--- src/rtl/kinase_valve_sequencer.sv ---
// Valve/pump step sequencer for the kinase-activity chip: settle, pump, optional flush.
// One command at a time; every pad drive is registered from the next-state view.
module kinase_valve_sequencer #(
  parameter int NUM_CTRL   = 13,
  parameter int NUM_SEL    = 4,
  parameter int NUM_PUMP   = 3,
  parameter int PUMP_PH    = 3,
  parameter int PUMP_DIV   = 4,
  parameter int SETTLE_CYC = 8,
  parameter int FLUSH_CYC  = 16,
  parameter int CNT_W      = 16,
  localparam int SEL_W     = (NUM_SEL > 1) ? $clog2(NUM_SEL) : 1,
  localparam int PA_W      = NUM_PUMP * PUMP_PH
) (
  input  logic                clk,
  input  logic                rst,
  input  logic                cmd_valid,
  output logic                cmd_ready,
  input  logic [NUM_CTRL-1:0] cmd_ctrl,
  input  logic [SEL_W-1:0]    cmd_sel,
  input  logic [NUM_PUMP-1:0] cmd_pump,
  input  logic [CNT_W-1:0]    cmd_cycles,
  input  logic                cmd_flush,
  input  logic                abort,
  output logic [NUM_CTRL-1:0] ctrl_a,
  output logic [NUM_SEL-1:0]  ctrl_s,
  output logic [PA_W-1:0]     pump_a,
  output logic [NUM_CTRL-1:0] flush_ctrl,
  output logic [NUM_PUMP-1:0] flush_pump,
  output logic                busy,
  output logic                done,
  output logic                done_abort,
  output logic                done_err
);

  localparam int DIV_W = (PUMP_DIV > 1) ? $clog2(PUMP_DIV) : 1;
  localparam int PH_W  = $clog2(PUMP_PH);

  typedef enum logic [2:0] {S_IDLE, S_SETTLE, S_RUN, S_FLUSH, S_DONE} state_t;

  state_t              state_q, state_d;
  logic [CNT_W-1:0]    cnt_q, cnt_d;
  logic [DIV_W-1:0]    div_q, div_d;
  logic [PH_W-1:0]     ph_q, ph_d;

  logic [NUM_CTRL-1:0] ctrl_q, ctrl_d;
  logic [NUM_SEL-1:0]  sel_oh_q, sel_oh_d, sel_oh_in;
  logic [NUM_PUMP-1:0] pmask_q, pmask_d;
  logic [CNT_W-1:0]    cyc_q, cyc_d;
  logic                flush_q, flush_d;
  logic                abort_q, abort_d;
  logic                err_q, err_d;

  logic [NUM_CTRL-1:0] ctrl_a_q, ctrl_a_d;
  logic [NUM_SEL-1:0]  ctrl_s_q, ctrl_s_d;
  logic [PA_W-1:0]     pump_a_q, pump_a_d;
  logic [NUM_CTRL-1:0] flush_ctrl_q, flush_ctrl_d;
  logic [NUM_PUMP-1:0] flush_pump_q, flush_pump_d;
  logic                busy_q, busy_d;
  logic                done_q, done_d;
  logic                done_abort_q, done_abort_d;
  logic                done_err_q, done_err_d;

  // An out-of-range selector decodes to no bit set, which doubles as the error flag.
  always_comb begin
    sel_oh_in = '0;
    for (int j = 0; j < NUM_SEL; j++) sel_oh_in[j] = (cmd_sel == SEL_W'(j));
  end

  always_comb begin
    state_d  = state_q;
    cnt_d    = cnt_q;
    div_d    = div_q;
    ph_d     = ph_q;
    ctrl_d   = ctrl_q;
    sel_oh_d = sel_oh_q;
    pmask_d  = pmask_q;
    cyc_d    = cyc_q;
    flush_d  = flush_q;
    abort_d  = abort_q;
    err_d    = err_q;
    case (state_q)
      S_IDLE: begin
        if (cmd_valid) begin
          ctrl_d   = cmd_ctrl;
          sel_oh_d = sel_oh_in;
          err_d    = ~|sel_oh_in;
          pmask_d  = cmd_pump;
          cyc_d    = cmd_cycles;
          flush_d  = cmd_flush;
          abort_d  = 1'b0;
          cnt_d    = CNT_W'(SETTLE_CYC - 1);
          state_d  = S_SETTLE;
        end
      end
      S_SETTLE: begin
        if (abort) begin
          abort_d = 1'b1;
          cnt_d   = CNT_W'(FLUSH_CYC - 1);
          state_d = S_FLUSH;
        end else if (cnt_q == '0) begin
          if (cyc_q != '0) begin
            cnt_d   = cyc_q - CNT_W'(1);
            div_d   = '0;
            ph_d    = '0;
            state_d = S_RUN;
          end else if (flush_q) begin
            cnt_d   = CNT_W'(FLUSH_CYC - 1);
            state_d = S_FLUSH;
          end else begin
            state_d = S_DONE;
          end
        end else begin
          cnt_d = cnt_q - CNT_W'(1);
        end
      end
      S_RUN: begin
        if (abort) begin
          abort_d = 1'b1;
          cnt_d   = CNT_W'(FLUSH_CYC - 1);
          state_d = S_FLUSH;
        end else if (cnt_q == '0) begin
          if (flush_q) begin
            cnt_d   = CNT_W'(FLUSH_CYC - 1);
            state_d = S_FLUSH;
          end else begin
            state_d = S_DONE;
          end
        end else begin
          cnt_d = cnt_q - CNT_W'(1);
          // One shared phase for all pumps, stepping every PUMP_DIV clocks.
          if (div_q == DIV_W'(PUMP_DIV - 1)) begin
            div_d = '0;
            ph_d  = (ph_q == PH_W'(PUMP_PH - 1)) ? '0 : ph_q + PH_W'(1);
          end else begin
            div_d = div_q + DIV_W'(1);
          end
        end
      end
      S_FLUSH: begin
        if (cnt_q == '0) state_d = S_DONE;
        else             cnt_d   = cnt_q - CNT_W'(1);
      end
      S_DONE:  state_d = S_IDLE;
      default: state_d = S_IDLE;
    endcase
  end

  always_comb begin
    ctrl_a_d     = '0;
    ctrl_s_d     = '0;
    pump_a_d     = '0;
    flush_ctrl_d = '0;
    flush_pump_d = '0;
    done_d       = 1'b0;
    done_abort_d = 1'b0;
    done_err_d   = 1'b0;
    busy_d       = (state_d != S_IDLE);
    if (state_d == S_SETTLE || state_d == S_RUN) begin
      ctrl_a_d = ctrl_d;
      ctrl_s_d = sel_oh_d;
    end
    if (state_d == S_RUN) begin
      for (int i = 0; i < NUM_PUMP; i++)
        pump_a_d[i*PUMP_PH +: PUMP_PH] = pmask_d[i] ? (PUMP_PH'(1) << ph_d) : '0;
    end
    if (state_d == S_FLUSH) begin
      flush_ctrl_d = ctrl_d;
      flush_pump_d = pmask_d;
    end
    if (state_d == S_DONE) begin
      done_d       = 1'b1;
      done_abort_d = abort_d;
      done_err_d   = err_d;
    end
  end

  always_ff @(posedge clk) begin
    if (rst) begin
      state_q      <= S_IDLE;
      cnt_q        <= '0;
      div_q        <= '0;
      ph_q         <= '0;
      ctrl_q       <= '0;
      sel_oh_q     <= '0;
      pmask_q      <= '0;
      cyc_q        <= '0;
      flush_q      <= 1'b0;
      abort_q      <= 1'b0;
      err_q        <= 1'b0;
      ctrl_a_q     <= '0;
      ctrl_s_q     <= '0;
      pump_a_q     <= '0;
      flush_ctrl_q <= '0;
      flush_pump_q <= '0;
      busy_q       <= 1'b0;
      done_q       <= 1'b0;
      done_abort_q <= 1'b0;
      done_err_q   <= 1'b0;
    end else begin
      state_q      <= state_d;
      cnt_q        <= cnt_d;
      div_q        <= div_d;
      ph_q         <= ph_d;
      ctrl_q       <= ctrl_d;
      sel_oh_q     <= sel_oh_d;
      pmask_q      <= pmask_d;
      cyc_q        <= cyc_d;
      flush_q      <= flush_d;
      abort_q      <= abort_d;
      err_q        <= err_d;
      ctrl_a_q     <= ctrl_a_d;
      ctrl_s_q     <= ctrl_s_d;
      pump_a_q     <= pump_a_d;
      flush_ctrl_q <= flush_ctrl_d;
      flush_pump_q <= flush_pump_d;
      busy_q       <= busy_d;
      done_q       <= done_d;
      done_abort_q <= done_abort_d;
      done_err_q   <= done_err_d;
    end
  end

  assign cmd_ready  = (state_q == S_IDLE);
  assign ctrl_a     = ctrl_a_q;
  assign ctrl_s     = ctrl_s_q;
  assign pump_a     = pump_a_q;
  assign flush_ctrl = flush_ctrl_q;
  assign flush_pump = flush_pump_q;
  assign busy       = busy_q;
  assign done       = done_q;
  assign done_abort = done_abort_q;
  assign done_err   = done_err_q;

endmodule

--- config.mk ---
export PLATFORM = ihp-sg13g2
export DESIGN_NAME = kinase_valve_sequencer
export DESIGN_NICKNAME = d
export VERILOG_FILES = /design/src/rtl/kinase_valve_sequencer.sv
export SDC_FILE = /design/constraint.sdc
export NUM_CORES = 1
export LEC_CHECK = 0
export ABC_AREA = 1
export BUFFER_PORTS_ARGS = -buffer_cell sg13g2_buf_2
export CAP_MARGIN = 40
export CORE_MARGIN = 20
export CORE_UTILIZATION = 47
export CTS_CLUSTER_SIZE = 5
export DETAILED_ROUTE_END_ITERATION = 10
export GPL_TIMING_DRIVEN = 1
export PLACE_DENSITY = 0.75
export SLEW_MARGIN = 20
export SYNTH_ARGS = -nofsm -noshare
export SYNTH_HDL_FRONTEND = slang
export SYNTH_SLANG_ARGS = --single-unit
--- constraint.sdc ---
create_clock -name clk -period 1.9 [get_ports clk]
set_input_delay 0.38 -clock clk [delete_from_list [all_inputs] [get_ports clk]]
set_output_delay 0.38 -clock clk [all_outputs]
set_load 0.01 [all_outputs]
# After elaboration in Yosys (flattened, before gate mapping)
# Cells that the tools add are included.
[totals]
inputBits = 39
wordCells = 118
reg_bits = 108
out_inout_bits = 47
[op_classes]
n_reduce_logical = 20
add_sub_neg = 4
n_bitwise = 7
n_eq_ne = 19
muxes = 45
shift = 1
[ops]
columns = ["operator", "n"]
rows = [
  ["16-bit two-way mux", 8],
  ["16-bit case mux with 4 select lines", 1],
  ["16-bit by 1-bit subtractor with 16-bit output, second input constant", 2],
  ["3-bit two-way mux", 10],
  ["13-bit two-way mux", 2],
  ["2-bit two-way mux", 13],
  ["16-bit zero test", 1],
  ["16-bit nonzero test", 1],
  ["2-bit inequality test, second input constant", 7],
  ["3-bit by 2-bit equality test with 1-bit output, second input constant", 4],
  ["3-bit case mux with 4 select lines", 1],
  ["3-bit OR reduction", 3],
  ["2-bit equality test, second input constant", 4],
  ["4-bit two-way mux", 2],
  ["2-bit case mux with 2 select lines", 2],
  ["2-bit OR reduction", 4],
  ["1-bit NOT", 7],
  ["3-bit by 1-bit equality test with 1-bit output, second input constant", 2],
  ["6-bit AND reduction", 1],
  ["1-bit two-way mux", 5],
  ["2-bit by 1-bit adder with 2-bit output, second input constant", 2],
  ["4-bit nonzero test", 1],
  ["4-bit OR reduction", 1],
  ["3-bit equality test, second input constant", 1],
  ["other kinds (11)", 11],
]

# Longest topological paths before layout
# Gate-level depths: netlist of the first run.
[depth]
word_depth = 9
depth_mapped = 19
mapped_depth_nobuf = 18

# Worst setup path after synthesis of the first run
# Ideal clock, no wire load.
[synth_timing]
path_type = "register to register"
startpoint = "reg cnt_q[0]"
endpoint = "reg ctrl_a_q[10] (netlist: ctrl_a[10])"
synth_period_minus_slack_ps = 1860
setup_ps = 127
t_arrival_ps = 1733
required_ps = 1773
stages_incl_launch_ff = 20
path_slack_ps = 40
path_buffers = 3
cell_sequence = "dfrbpq_1 -> nor2_2 -> nand2_1 -> nor2_1 -> nand2_1 -> nor2_2 -> nand3_1 -> nor3_2 -> nand2_1 -> inv_1 -> nand3_1 -> buf_4 -> a21oi_1 -> nand2_1 -> nand2_1 -> nand2_2 -> nand3_1 -> buf_4 -> buf_16 -> a21oi_2"
[synth_via]
elab_chain_len = 8
elab_cells_between_ends = 12
cone_classes = "2 x eq/ne; 6 x mux; 1 x bitwise; 3 x reduce/logical"
[synth_lines]
columns = ["item", "line_no", "text"]
rows = [
  ["start, declared", "42", "logic [CNT_W-1:0] cnt_q, cnt_d;"],
  ["start signal, assigned", "202", "cnt_q <= cnt_d;"],
  ["16-bit zero test *", "101, 122, 141", ""],
  ["3-bit two-way mux (on tied branches)", "122, 101", ""],
  ["3-bit two-way mux (on tied branches)", "118, 97", ""],
  ["3-bit case mux with 4 select lines *", "82", "case (state_q)"],
  ["3-bit by 1-bit equality test with 1-bit output / 3-bit by 2-bit equality test with 1-bit output (equally long branches)", "159", "if (state_d == S_SETTLE || state_d == S_RUN) begin"],
  ["1-bit logical OR *", "159", ""],
  ["1-bit NOT (no line) *", "n/a", ""],
  ["2-bit OR reduction (no line) *", "n/a", ""],
  ["end signal, assigned", "212", "ctrl_a_q <= ctrl_a_d;"],
  ["end, declared", "54", "logic [NUM_CTRL-1:0] ctrl_a_q, ctrl_a_d;"],
]
# Mark *: on every way between the ends. The rest lies on a longest branch, timed or not.
# A chain may end at the register's enable or synchronous reset.

# Worst setup path in the final report of the first run
[layout_timing]
startpoint = "reg cnt_q[1]"
endpoint = "reg cnt_q[15]"
[layout_via]
elab_chain_len = 4
elab_cells_between_ends = 10
cone_classes = "1 x add/sub; 1 x eq/ne; 6 x mux; 2 x reduce/logical"
[layout_lines]
columns = ["item", "line_no"]
rows = [
  ["16-bit by 1-bit subtractor with 16-bit output / 16-bit zero test (equally long branches)", "n/a"],
  ["16-bit two-way mux (on tied branches)", "122, 101"],
  ["16-bit two-way mux (on tied branches)", "118, 97"],
  ["16-bit case mux with 4 select lines", "82"],
]
# Several ways; a longest one is shown, not always the timed one. The select of a mux whose other input is x is not followed.

==> metrics.md, run 1 <==
| Metric | Value |
|---|---|
| Die ar. | roughly 33000 um2 |
| Antenna viol nets, final | 0 |
| Most Frequent Cell on Critical Path | nor2_2 |
| Vias | 4553 |
| Gr ovfl total | 0 |
| Dpl ws | -0.0813 ns |
| Final Cell Area | between 10000 and 15000 um2 |
| Starting density of the core | 0.488 |
| Seq/Total Area, Yosys | 0.563 |
| CTS H-tree lvls | 4 |
| Final nets | around 890 |
| Total power | roughly 8.5 mW |
| Pwr Density | about 700 nW/um2 |
| Layout cell share with drive strength beyond 1 | 0.244 |
| Clock Latency Late Sink | 0.29 ns |
| Maxcap violations | 0 |
| Vias in the first global route | roughly 4600 |
| Crit Path Class | flop to flop |
| Tap Cells | 0 |
| Rows | 36 |
| Port buffer count | 85 |
| Nature of the critical path endpoint | flop |
| CTS tree | built |
| Register bit total from synthesis | roughly 110 |
| Top cell type's share of synthesized area | 0.563 |
| Status | finished with violations |
| HPWL after DPL | about 15000 um |
| Hold Crit Class | primary input to flop |
| Mapped Area | just over 9000 um2 |
| Most common library cells after synthesis | dfrbpq_1 (107), a21oi_1 (69), o21ai_1 (66) |
| Final period utilization | 1.04 |
| Avg Inst Size Synth | ~17 um2 |
| Synth top area cells | dfrbpq_1 (56%), a21oi_1 (6.7%), o21ai_1 (6.4%), nor2_1 (4.8%), inv_1 (3.1%) |
| Crit-path cells | nor2_2, nand2_2, nor2_2, nand2_2, nor2_2, nand3_1, nor3_2, nand3_1, buf_1, buf_1, nor2_1, inv_1, nor3_1, o21ai_1, nand2_1, a21oi_2 |
| Placed cells | roughly 800 |
| Num CTS Buffers | 17 |
| Boundary Pins | 86 |
| Primary FF master, synth | dfrbpq_1 |
| Clk slew on worst S/H paths | roughly 0.03 ns |
| # DRC | 0 |
| Final Non-Filler Cells | around 860 |
| Slew Viols, Final | 0 |
| Fillcell total | about 940 |
| Minimum clock period | 1.99 ns |
| Cell count after synthesis | 556 |
| Slowest stage delay, CP | roughly 0.21 ns |
| Max clock buf depth | 2 |
| Final WS setup | -0.0853 ns |
| Routed wire length | around 19000 um |
| Die X | 181 um |
| Count leader, synth | dfrbpq_1 |
| Violated checks | fanout limit, setup timing |
| FF/Latch Area | between 5000 and 6000 um2 |
| Relative slew slack | 0.864 |
| Antenna diode count | 0 |
| Arr. time, crit path | 2.16 ns |
| Top delay family on crit path | simple AND/OR/NAND/NOR gates |
| Cell with the largest stage delay on the worst path | nor3_1 |
| Setup Skew | 0.00571 ns |
| Hold Violations, Final | 0 |
| First-pass GRT wire length | around 30000 um |
| RD Place Congestion | around 0.53 |
| Count of final setup violators | 17 |
| DR vias/cell | 5.31 |
| Layout area overhead | 34.1% |
| Fmax | between 500 and 600 MHz |
| CTS root buf | buf_8 |
| Synthesis Warnings | 1 |
| Total negative setup slack | -0.447 ns |
| Core Area | 19100 um2 |
| Die H | around 180 um |
| Fin Hold WS | roughly 0.27 ns |
| Actual slew at the worst max-slew pin | about 0.34 ns |
| Crit start category | flop |
| Drt wl/cell | between 20 and 25 um |
| RSZ-0062 raised after global routing | true |
| Pin count of the biggest net entering global routing | 17 |
| Worst Path Max Fanout | 3 |
| Fin util | 0.655 |
| GR Util All Layers | 0.0778 |
| Dominant cell type by area after synthesis | dfrbpq_1 |
| Detailed router's first-iteration violation count | around 230 |
| Placed Area | roughly 11000 um2 |
| Max-fanout violation count | 1 |
| Clock sinks | 107 |
| Peak VDD IR | 14.3 mV |
| WP buf/inv | 3 |
| TritonRoute pass-1 iters | 5 |
| Static Leak | roughly 490 nW |
| Footprint of the multi-input gates | 3560 um2 |
| Worst Path Required | between 2 and 2.5 ns |
| Initial antenna violation count | 0 |
| Synth unique cells | 31 |
## registers in the layout, indices dropped and copies added, names as in the netlist, 2 cells and up
signal,flops
cnt_q,16
cyc_q,16
ctrl_a,13
ctrl_q,13
flush_ctrl,13
pump_a,9
ctrl_s,4
sel_oh_q,4
flush_pump,3
pmask_q,3
state_q,3
div_q,2
ph_q,2
## final timing paths
kind / start / slack, ns / cells after the start / endpoint
worst max register to register: cnt_q[1] / -0.09 / 16 / cnt_q[15]
worst min-delay path: rst / 0.27 / 2 / sel_oh_q[2]
worst min register to register: err_q / 0.29 / 2 / err_q
worst max-delay path: cnt_q[1] / -0.09 / 16 / cnt_q[15]
## where the power goes
group | internal, mW | switching (mW)
registers | 3.76 | 0.167
logic | 1.12 | 1.57
clock network | 1.27 | 0.631
total | 6.15 | 2.37
## kinds of logic after synthesis
family          Yosys count  share of synthesized area
compound gates          152                      0.157
xor+xnor                 15                     0.0234
buf+inv                  83                     0.0736
flops                   107                      0.563
other cells               1                   0.000779
simple gates            198                      0.182
## layout by cell type, fill, tap and decap left out, drive strengths merged
cell | netlist | final
nand4 | 3 | 3
a21oi | 81 | 81
inv | 56 | 61
nor3 | 33 | 33
dfrbpq | 107 | 107
o21ai | 66 | 66
a221oi | 2 | 2
buf | 27 | 217
a22oi | 1 | 1
xnor2 | 12 | 12
nand2 | 38 | 38
nand3 | 19 | 19
a21o | 2 | 2
tiehi | 1 | 107
nor2b | 13 | 13
xor2 | 3 | 3
and2 | 2 | 2
nand2b | 23 | 23
nor2 | 66 | 66
nor4 | 1 | 1
## area by class of cell
type	instances	area share
Clock buffer	17	0.0600
Inverter	56	0.0258
Timing Repair Buffer	200	0.145
Multi-Input combinational cell	365	0.285
Tie cell	107	0.0621
Clock inverter	5	0.00218
Sequential cell	107	0.420
## repair_timing
item / CTS / global route
hold buffers: 0 / 0
setup buffers: 31 / 24
gates cloned: 0 / 0
setup endpoints to repair: 26 / 66
gates resized for setup: 15 / 55
pin swaps: 8 / 20
## per-layer routing
layer   wire length (um)  GRT usage  part of all wire  vias to the layer above
Metal3              7750      0.115              0.40                      121
Metal4               601          0             0.031                        0
Metal1                 -          -                 -                     2419
Metal2             11100      0.207              0.57                     2013
Metal5                 0          0                 0                        -
No activity file was read; power rests on OpenSTA's default activity.
==> inputs of run 2 (changes only) <==
--- a/config.mk
+++ b/config.mk
@@ -5,7 +5,6 @@
 export SDC_FILE = /design/constraint.sdc
 export NUM_CORES = 1
 export LEC_CHECK = 0
-export ABC_AREA = 1
 export BUFFER_PORTS_ARGS = -buffer_cell sg13g2_buf_2
 export CAP_MARGIN = 40
 export CORE_MARGIN = 20
==> metrics.md, run 2 <==
| Metric | Value |
|---|---|
| Top Registers | cnt_q: 16 flops, cyc_q: 16 flops (unchanged) |
| Clock Latency Late Sink | 0.30 ns (was 0.29 ns) |
| Reg-to-reg slack, setup | 0.15 ns (was -0.09 ns) |
| Count of final setup violators | 0 (was 17) |
| Nature of the critical path endpoint | flop (unchanged) |
| Fmax | 570 MHz (was 504 MHz) |
| DR vias/cell | 5.61 (was 5.31) |
| Total power | 7.50 mW (was 8.52 mW) |
| Boundary Pins | 86 (unchanged) |
| Relative slew slack | 0.881 (was 0.864) |
| Die X | 183 um (was 181 um) |
| Final nets | 838 (was 893) |
| Synthesis Warnings | 1 (unchanged) |
| Initial antenna violation count | 0 (unchanged) |
| CTS root buf | buf_8 (unchanged) |
| Seq/Total Area, Yosys | 0.544 (was 0.563) |
| Num CTS Buffers | 17 (unchanged) |
| Placed cells | 779 (was 787) |
| Metal3 Routed Length | 7880 um (was 7750 um) |
| Avg Inst Size Synth | 16.6 um2 (was 16.8 um2) |
| Actual slew at the worst max-slew pin | 0.299 ns (was 0.341 ns) |
| Layout area overhead | 23.4% (was 34.1%) |
| Clk slew on worst S/H paths | 0.03 ns (about the same) |
| Final period utilization | 0.923 (was 1.04) |
| Fillcell total | 1065 (was 935) |
| Clk pwr share | 0.255 (was 0.223) |
| Max clock buf depth | 2 (unchanged) |
| Arr. time, crit path | 1.94 ns (was 2.16 ns) |
| CTS resizes | 0 (was 15) |
| Crit Path Class | flop to flop (unchanged) |
| Synth top area cells | dfrbpq_1 (54%), nand2_1 (6.6%), a21oi_1 (5.5%), nor2_1 (3.6%), o21ai_1 (3.3%) (was dfrbpq_1 (56%), a21oi_1 (6.7%), o21ai_1 (6.4%), nor2_1 (4.8%), inv_1 (3.1%)) |
| Wire length on Metal4 | 719 um (was 601 um) |
| Final Non-Filler Cells | 802 (was 857) |
| Detailed router's first-iteration violation count | 257 (was 227) |
| Routed wire length | 18500 um (was 19500 um) |
| Register bit total from synthesis | 107 (unchanged) |
| Worst Hold Launch | cmd_cycles[7] (was rst) |
| Worst r2r path cells | 8 (was 16) |
| RD Place Congestion | 0.545 (was 0.528) |
| Hold Crit Class | primary input to flop (unchanged) |
| Worst Path Max Fanout | 7 (was 3) |
| Starting density of the core | 0.483 (was 0.488) |
| # DRC | 0 (unchanged) |
| Clock sinks | 107 (unchanged) |
| Die H | 183 um (was 181 um) |
| Pwr Density | 631 nW/um2 (was 682 nW/um2) |
| Final WS setup | 0.145 ns (was -0.0853 ns) |
| First-pass GRT wire length | 29400 um (was 29600 um) |
| Core Area | 19900 um2 (was 19100 um2) |
| Most frequent cells in the layout | dfrbpq_1 (107), tiehi (107), nand2_1 (87), buf_2 (87), a21oi_1 (58) (was tiehi (107), dfrbpq_1 (104), buf_2 (98)) |
| Mapped Area | 9630 um2 (was 9320 um2) |
| Internal power | 5.48 mW (was 6.15 mW) |
| Dpl ws | 0.108 ns (was -0.0813 ns) |
| CTS tree | built (unchanged) |
| Vias | 4500 (was 4553) |
| Most common library cells after synthesis | dfrbpq_1 (107), nand2_1 (87), a21oi_1 (58) (was dfrbpq_1 (107), a21oi_1 (69), o21ai_1 (66)) |
| Maxcap violations | 0 (unchanged) |
| Total negative setup slack | 0 ns (was -0.447 ns) |
| Net Sw Frac | 0.269 (was 0.278) |
| Status | finished with violations (unchanged) |
| Drt wl/cell | 23.1 um (was 22.7 um) |
| Minimum clock period | 1.75 ns (was 1.99 ns) |
| TritonRoute pass-1 iters | 4 (was 5) |
| Cell count after synthesis | 581 (was 556) |
| HPWL after DPL | 14700 um (was 14500 um) |
| Comb power frac | 0.262 (was 0.316) |
| RR Endpoint | ctrl_a[11] (was cnt_q[15]) |
| Hold depth | 3 (was 2) |
| GR Util All Layers | 0.0755 (was 0.0778) |
| Layout cell share with drive strength beyond 1 | 0.156 (was 0.244) |
| Vias in the first global route | 4563 (was 4639) |
| Dominant cell type by area after synthesis | dfrbpq_1 (unchanged) |
| CTS H-tree lvls | 4 (unchanged) |
| DR top layer | Metal4 (unchanged) |
| Peak VDD IR | 9.01 mV (was 14.3 mV) |
| Hold endpoint | cyc_q[7] (was sel_oh_q[2]) |
| Max-fanout violation count | 1 (unchanged) |
| Top cell type's share of synthesized area | 0.544 (was 0.563) |
| Gr ovfl total | 0 (unchanged) |
| Synth unique cells | 36 (was 31) |
| Port buffer count | 85 (unchanged) |
| Crit start category | flop (unchanged) |
| Worst R2R Start | cnt_q[0] (was cnt_q[1]) |
| Tap Cells | 0 (unchanged) |
| Primary FF master, synth | dfrbpq_1 (unchanged) |
| Hold Violations, Final | 0 (unchanged) |
| Antenna diode count | 0 (unchanged) |
| Static Leak | 568 nW (was 494 nW) |
| Pin count of the biggest net entering global routing | 17 (unchanged) |
| DRT Metal2 WL | 9940 um (was 11100 um) |
| Die ar. | 33500 um2 (was 32700 um2) |
| Sequential fraction of design power | 0.483 (was 0.461) |
| Worst Path Required | 2.08 ns (was 2.07 ns) |
| Fin Hold WS | 0.254 ns (was 0.270 ns) |
| Violated checks | fanout limit (was fanout limit, setup timing) |
| Antenna viol nets, final | 0 (unchanged) |
| P_sw | 2.02 mW (was 2.37 mW) |
| Rows | 37 (was 36) |
| Count leader, synth | dfrbpq_1 (unchanged) |
| Setup Skew | 0.0121 ns (was 0.00571 ns) |
| Slew Viols, Final | 0 (unchanged) |
run 2: changes by cell type in the layout (fill, tap and decap cells not counted), moves of 18 or more:
cell,before,now
nand2_1,19,87
buf_1,88,44
o21ai_1,66,35
inv_1,53,24
a21oi_2,26,1
nor2b_1,10,33
and2_1,2,20
nand2_2,19,1
run 2: logic make-up after synthesis:
family	after synthesis	share of synthesized area
muxes	6	0.0115
DFF	107	0.544
buffers and inverters	59	0.0556
xor gates and xnor gates	9	0.0136
other	1	0.000754
and+or+nand+nor	281	0.253
AOI/OAI and AO/OA	118	0.121
run 2: metal layers:
metal   vias to the layer above  GRT usage
Metal4                        0          0
Metal1                     2374          -
Metal3                      131      0.113
Metal2                     1995      0.199
Metal5                        -          0
run 2: worst max path at each step:
| stage | start | end | cells after the start |
|---|---|---|---|
| 2_1_floorplan | cnt_q[0] | ctrl_a[10] | 10 |
| 3_3_place_gp | cyc_q[0] | ctrl_s[1] | 8 |
| 3_5_place_dp | cnt_q[0] | flush_ctrl[1] | 8 |
| 4_1_cts | cnt_q[0] | flush_ctrl[5] | 8 |
| 5_1_grt | cnt_q[0] | ctrl_a[4] | 8 |
| 6_report | cnt_q[0] | ctrl_a[11] | 8 |
run 2: final cells by class:
cell class	instances	area, um2	share of cell area
clock inverters	5	27.2	0.00229
tie cells	107	777	0.0654
repair buffers	133	1140	0.0957
flip-flops and latches	107	5240	0.441
inverters	19	103	0.00870
multi-input cells	414	3850	0.324
clock buffers	17	749	0.0631
run 2: stage by stage:
stage,area (um2),util
after global routing,11900,0.596
after global placement,11100,0.557
after detailed placement,11100,0.557
after CTS,11900,0.596
after floorplan,10400,-
final,11900,0.596
run 2: what timing repair did:
action	in CTS	in global routing
endpoints found under the setup margin	0	27
setup buffers	0	1
hold buffers	0	0
run 2: critical path: stages, from the launching register on:
cell	delay [ns]
dfrbpq_1	0.23
nor4_2	0.23
and4_1	0.30
nand3_1	0.16
o21ai_1	0.14
nand3_1	0.15
a21oi_2	0.22
buf_4	0.19
nor2b_2	0.04
run 2: power by group through the flow:
stage	clock, mW	sequential (mW)	combinational (mW)
after floorplan	0	3.61	1.58
after global placement	0	3.64	1.86
after detailed placement	0	3.65	1.92
after CTS	1.95	3.62	1.94
after global routing	2.02	3.65	2.18
final	1.92	3.62	1.96
==> inputs of run 3 (changes only) <==
--- a/config.mk
+++ b/config.mk
@@ -5,7 +5,7 @@
 export SDC_FILE = /design/constraint.sdc
 export NUM_CORES = 1
 export LEC_CHECK = 0
-export BUFFER_PORTS_ARGS = -buffer_cell sg13g2_buf_2
+export BUFFER_PORTS_ARGS = -buffer_cell sg13g2_buf_4
 export CAP_MARGIN = 40
 export CORE_MARGIN = 20
 export CORE_UTILIZATION = 47
==> metrics.md, run 3 (synthesis results as in run 2) <==
| Metric | Value |
|---|---|
| RR Endpoint | ctrl_a[3] (was ctrl_a[11]) |
| Starting density of the core | 0.483 (unchanged) |
| Layout cell share with drive strength beyond 1 | 0.164 (was 0.156) |
| Worst Path Max Fanout | 8 (was 7) |
| Most Frequent Cell on Critical Path | nand3_1 (unchanged) |
| Worst R2R Start | cnt_q[14] (was cnt_q[0]) |
| Static Leak | 547 nW (was 568 nW) |
| Tap Cells | 0 (unchanged) |
| Rows | 37 (unchanged) |
| Slowest stage delay, CP | 0.29 ns (was 0.30 ns) |
| Clock sinks | 107 (unchanged) |
| Drt wl/cell | 23.6 um (was 23.1 um) |
| Core Area | 19900 um2 (unchanged) |
| Die ar. | 33500 um2 (unchanged) |
| Actual slew at the worst max-slew pin | 0.275 ns (was 0.299 ns) |
| Count of final setup violators | 0 (unchanged) |
| Peak VDD IR | 18.1 mV (was 9.01 mV) |
| Status | finished with violations (unchanged) |
| Crit start category | flop (unchanged) |
| Die X | 183 um (unchanged) |
| Reg-to-reg slack, setup | 0.15 ns (about the same) |
| TritonRoute pass-1 iters | 5 (was 4) |
| Total power | 7.58 mW (was 7.50 mW) |
| Violated checks | fanout limit (unchanged) |
| Vias | 4525 (was 4500) |
| Final Non-Filler Cells | 799 (was 802) |
| First-pass GRT wire length | 30400 um (was 29400 um) |
| Hold Violations, Final | 0 (unchanged) |
| Nature of the critical path endpoint | flop (unchanged) |
| Boundary Pins | 86 (unchanged) |
| Slew Viols, Final | 0 (unchanged) |
| RD Place Congestion | 0.541 (was 0.545) |
| Cell with the largest stage delay on the worst path | or4_1 (was and4_1) |
| DRT Metal2 WL | 10000 um (was 9940 um) |
| GR Util All Layers | 0.0782 (was 0.0755) |
| Relative slew slack | 0.890 (was 0.881) |
| Antenna diode count | 0 (unchanged) |
| Total negative setup slack | 0 ns (unchanged) |
| Fin Hold WS | 0.255 ns (was 0.254 ns) |
| Final nets | 835 (was 838) |
| Pwr Density | 614 nW/um2 (was 631 nW/um2) |
| Vias in the first global route | 4618 (was 4563) |
| Minimum clock period | 1.75 ns (about the same) |
| Wire length on Metal4 | 917 um (was 719 um) |
| Most frequent cells in the layout | dfrbpq_1 (107), tiehi (107), nand2_1 (87), buf_4 (87), a21oi_1 (58) (was dfrbpq_1 (107), tiehi (107), nand2_1 (87), buf_2 (87), a21oi_1 (58)) |
| Layout area overhead | 28.1% (was 23.4%) |
| Crit Path Class | flop to flop (unchanged) |
| Detailed router's first-iteration violation count | 215 (was 257) |
| Num CTS Buffers | 17 (unchanged) |
| Setup Skew | 0.00911 ns (was 0.0121 ns) |
| Antenna viol nets, final | 0 (unchanged) |
| Final period utilization | 0.924 (was 0.923) |
| Crit-path cells | or4_1, nor2_1, nand3_1, o21ai_1, nand3_1, a21oi_2, buf_4, nor2b_1 (was nor4_2, and4_1, nand3_1, o21ai_1, nand3_1, a21oi_2, buf_4, nor2b_2) |
| CTS root buf | buf_8 (unchanged) |
| DR vias/cell | 5.66 (was 5.61) |
| Maxcap violations | 0 (unchanged) |
| Hold Crit Class | primary input to flop (unchanged) |
| CTS tree | built (unchanged) |
| Worst Hold Launch | cmd_cycles[9] (was cmd_cycles[7]) |
| Worst Path Required | 2.07 ns (was 2.08 ns) |
| Die H | 183 um (unchanged) |
| Hold endpoint | cyc_q[9] (was cyc_q[7]) |
| Clk slew on worst S/H paths | 0.03 ns (about the same) |
| RSZ-0062 raised after global routing | false |
| Top Registers | cnt_q: 16 flops, cyc_q: 16 flops (unchanged) |
| CTS H-tree lvls | 4 (unchanged) |
| Placed Area | 11500 um2 (was 11100 um2) |
| Hold depth | 3 (unchanged) |
| Post-CTS Hold Buffers | 0 (unchanged) |
| Max-fanout violation count | 1 (unchanged) |
| Port buffer count | 85 (unchanged) |
| Placed cells | 776 (was 779) |
| Initial antenna violation count | 0 (unchanged) |
| Gr ovfl total | 0 (unchanged) |
| # DRC | 0 (unchanged) |
| Routed wire length | 18800 um (was 18500 um) |
| Worst r2r path cells | 8 (unchanged) |
| Metal3 Routed Length | 7830 um (was 7880 um) |
| Clock Latency Late Sink | 0.30 ns (about the same) |
| Final Cell Area | 12300 um2 (was 11900 um2) |
| Max clock buf depth | 2 (unchanged) |
| Pin count of the biggest net entering global routing | 17 (unchanged) |
| HPWL after DPL | 15100 um (was 14700 um) |
| Arr. time, crit path | 1.93 ns (was 1.94 ns) |
| Fmax | 570 MHz (about the same) |
run 3: cell count changes in the layout (fill, tap and decap cells not counted), sizes merged:
cell  previous run  this run
buf            150       147
run 3: how the worst max path moves through the flow:
stage | startpoint | end | cells after the start
6_report | cnt_q[14] | ctrl_a[3] | 8
5_1_grt | cnt_q[0] | flush_ctrl[2] | 8
4_1_cts | cnt_q[4] | flush_ctrl[2] | 8
3_5_place_dp | cnt_q[4] | flush_ctrl[2] | 8
3_3_place_gp | cnt_q[0] | flush_ctrl[6] | 8
2_1_floorplan | cnt_q[0] | ctrl_a[10] | 10
run 3: final cells by class:
class | count | area (um2)
multi-input cells | 414 | 3850
fillers | 1051 | 7600
tie cells | 107 | 777
inverters | 19 | 103
repair buffers | 130 | 1590
flip-flops and latches | 107 | 5240
clock buffers | 17 | 749
clock inverters | 5 | 27.2
run 3: metal layers:
metal | track usage | up-vias | part of all wire
Metal5 | 0 | - | 0.0030
Metal4 | 0 | 4 | 0.049
Metal3 | 0.119 | 179 | 0.42
Metal2 | 0.204 | 1979 | 0.53
Metal1 | - | 2363 | -
run 3: report_power, final:
part	switching (mW)	internal (mW)	total (mW)
Clock	0.635	1.27	1.90
Combinational	1.25	0.802	2.05
Sequential	0.150	3.48	3.63
run 3: critical path: cells and delay by family (launching register included):
family / cells / cell delay, ns
compound gates: 2 / 0.35
simple gates: 5 / 0.88
buf+inv: 1 / 0.19
flops: 1 / 0.22
run 3: what timing repair did:
item                                    CTS  global route
setup buffers                             0             1
hold endpoints to repair                  0             0
resized for setup                         0             2
endpoints found under the setup margin    0            25
run 3: metrics by stage:
stage	utilization	setup slack, ns
6_report	0.619	0.145
3_5_place_dp	0.579	0.120
3_3_place_gp	0.579	0.206
2_1_floorplan	-	0.343
4_1_cts	0.618	0.101
5_1_grt	0.619	0.0150
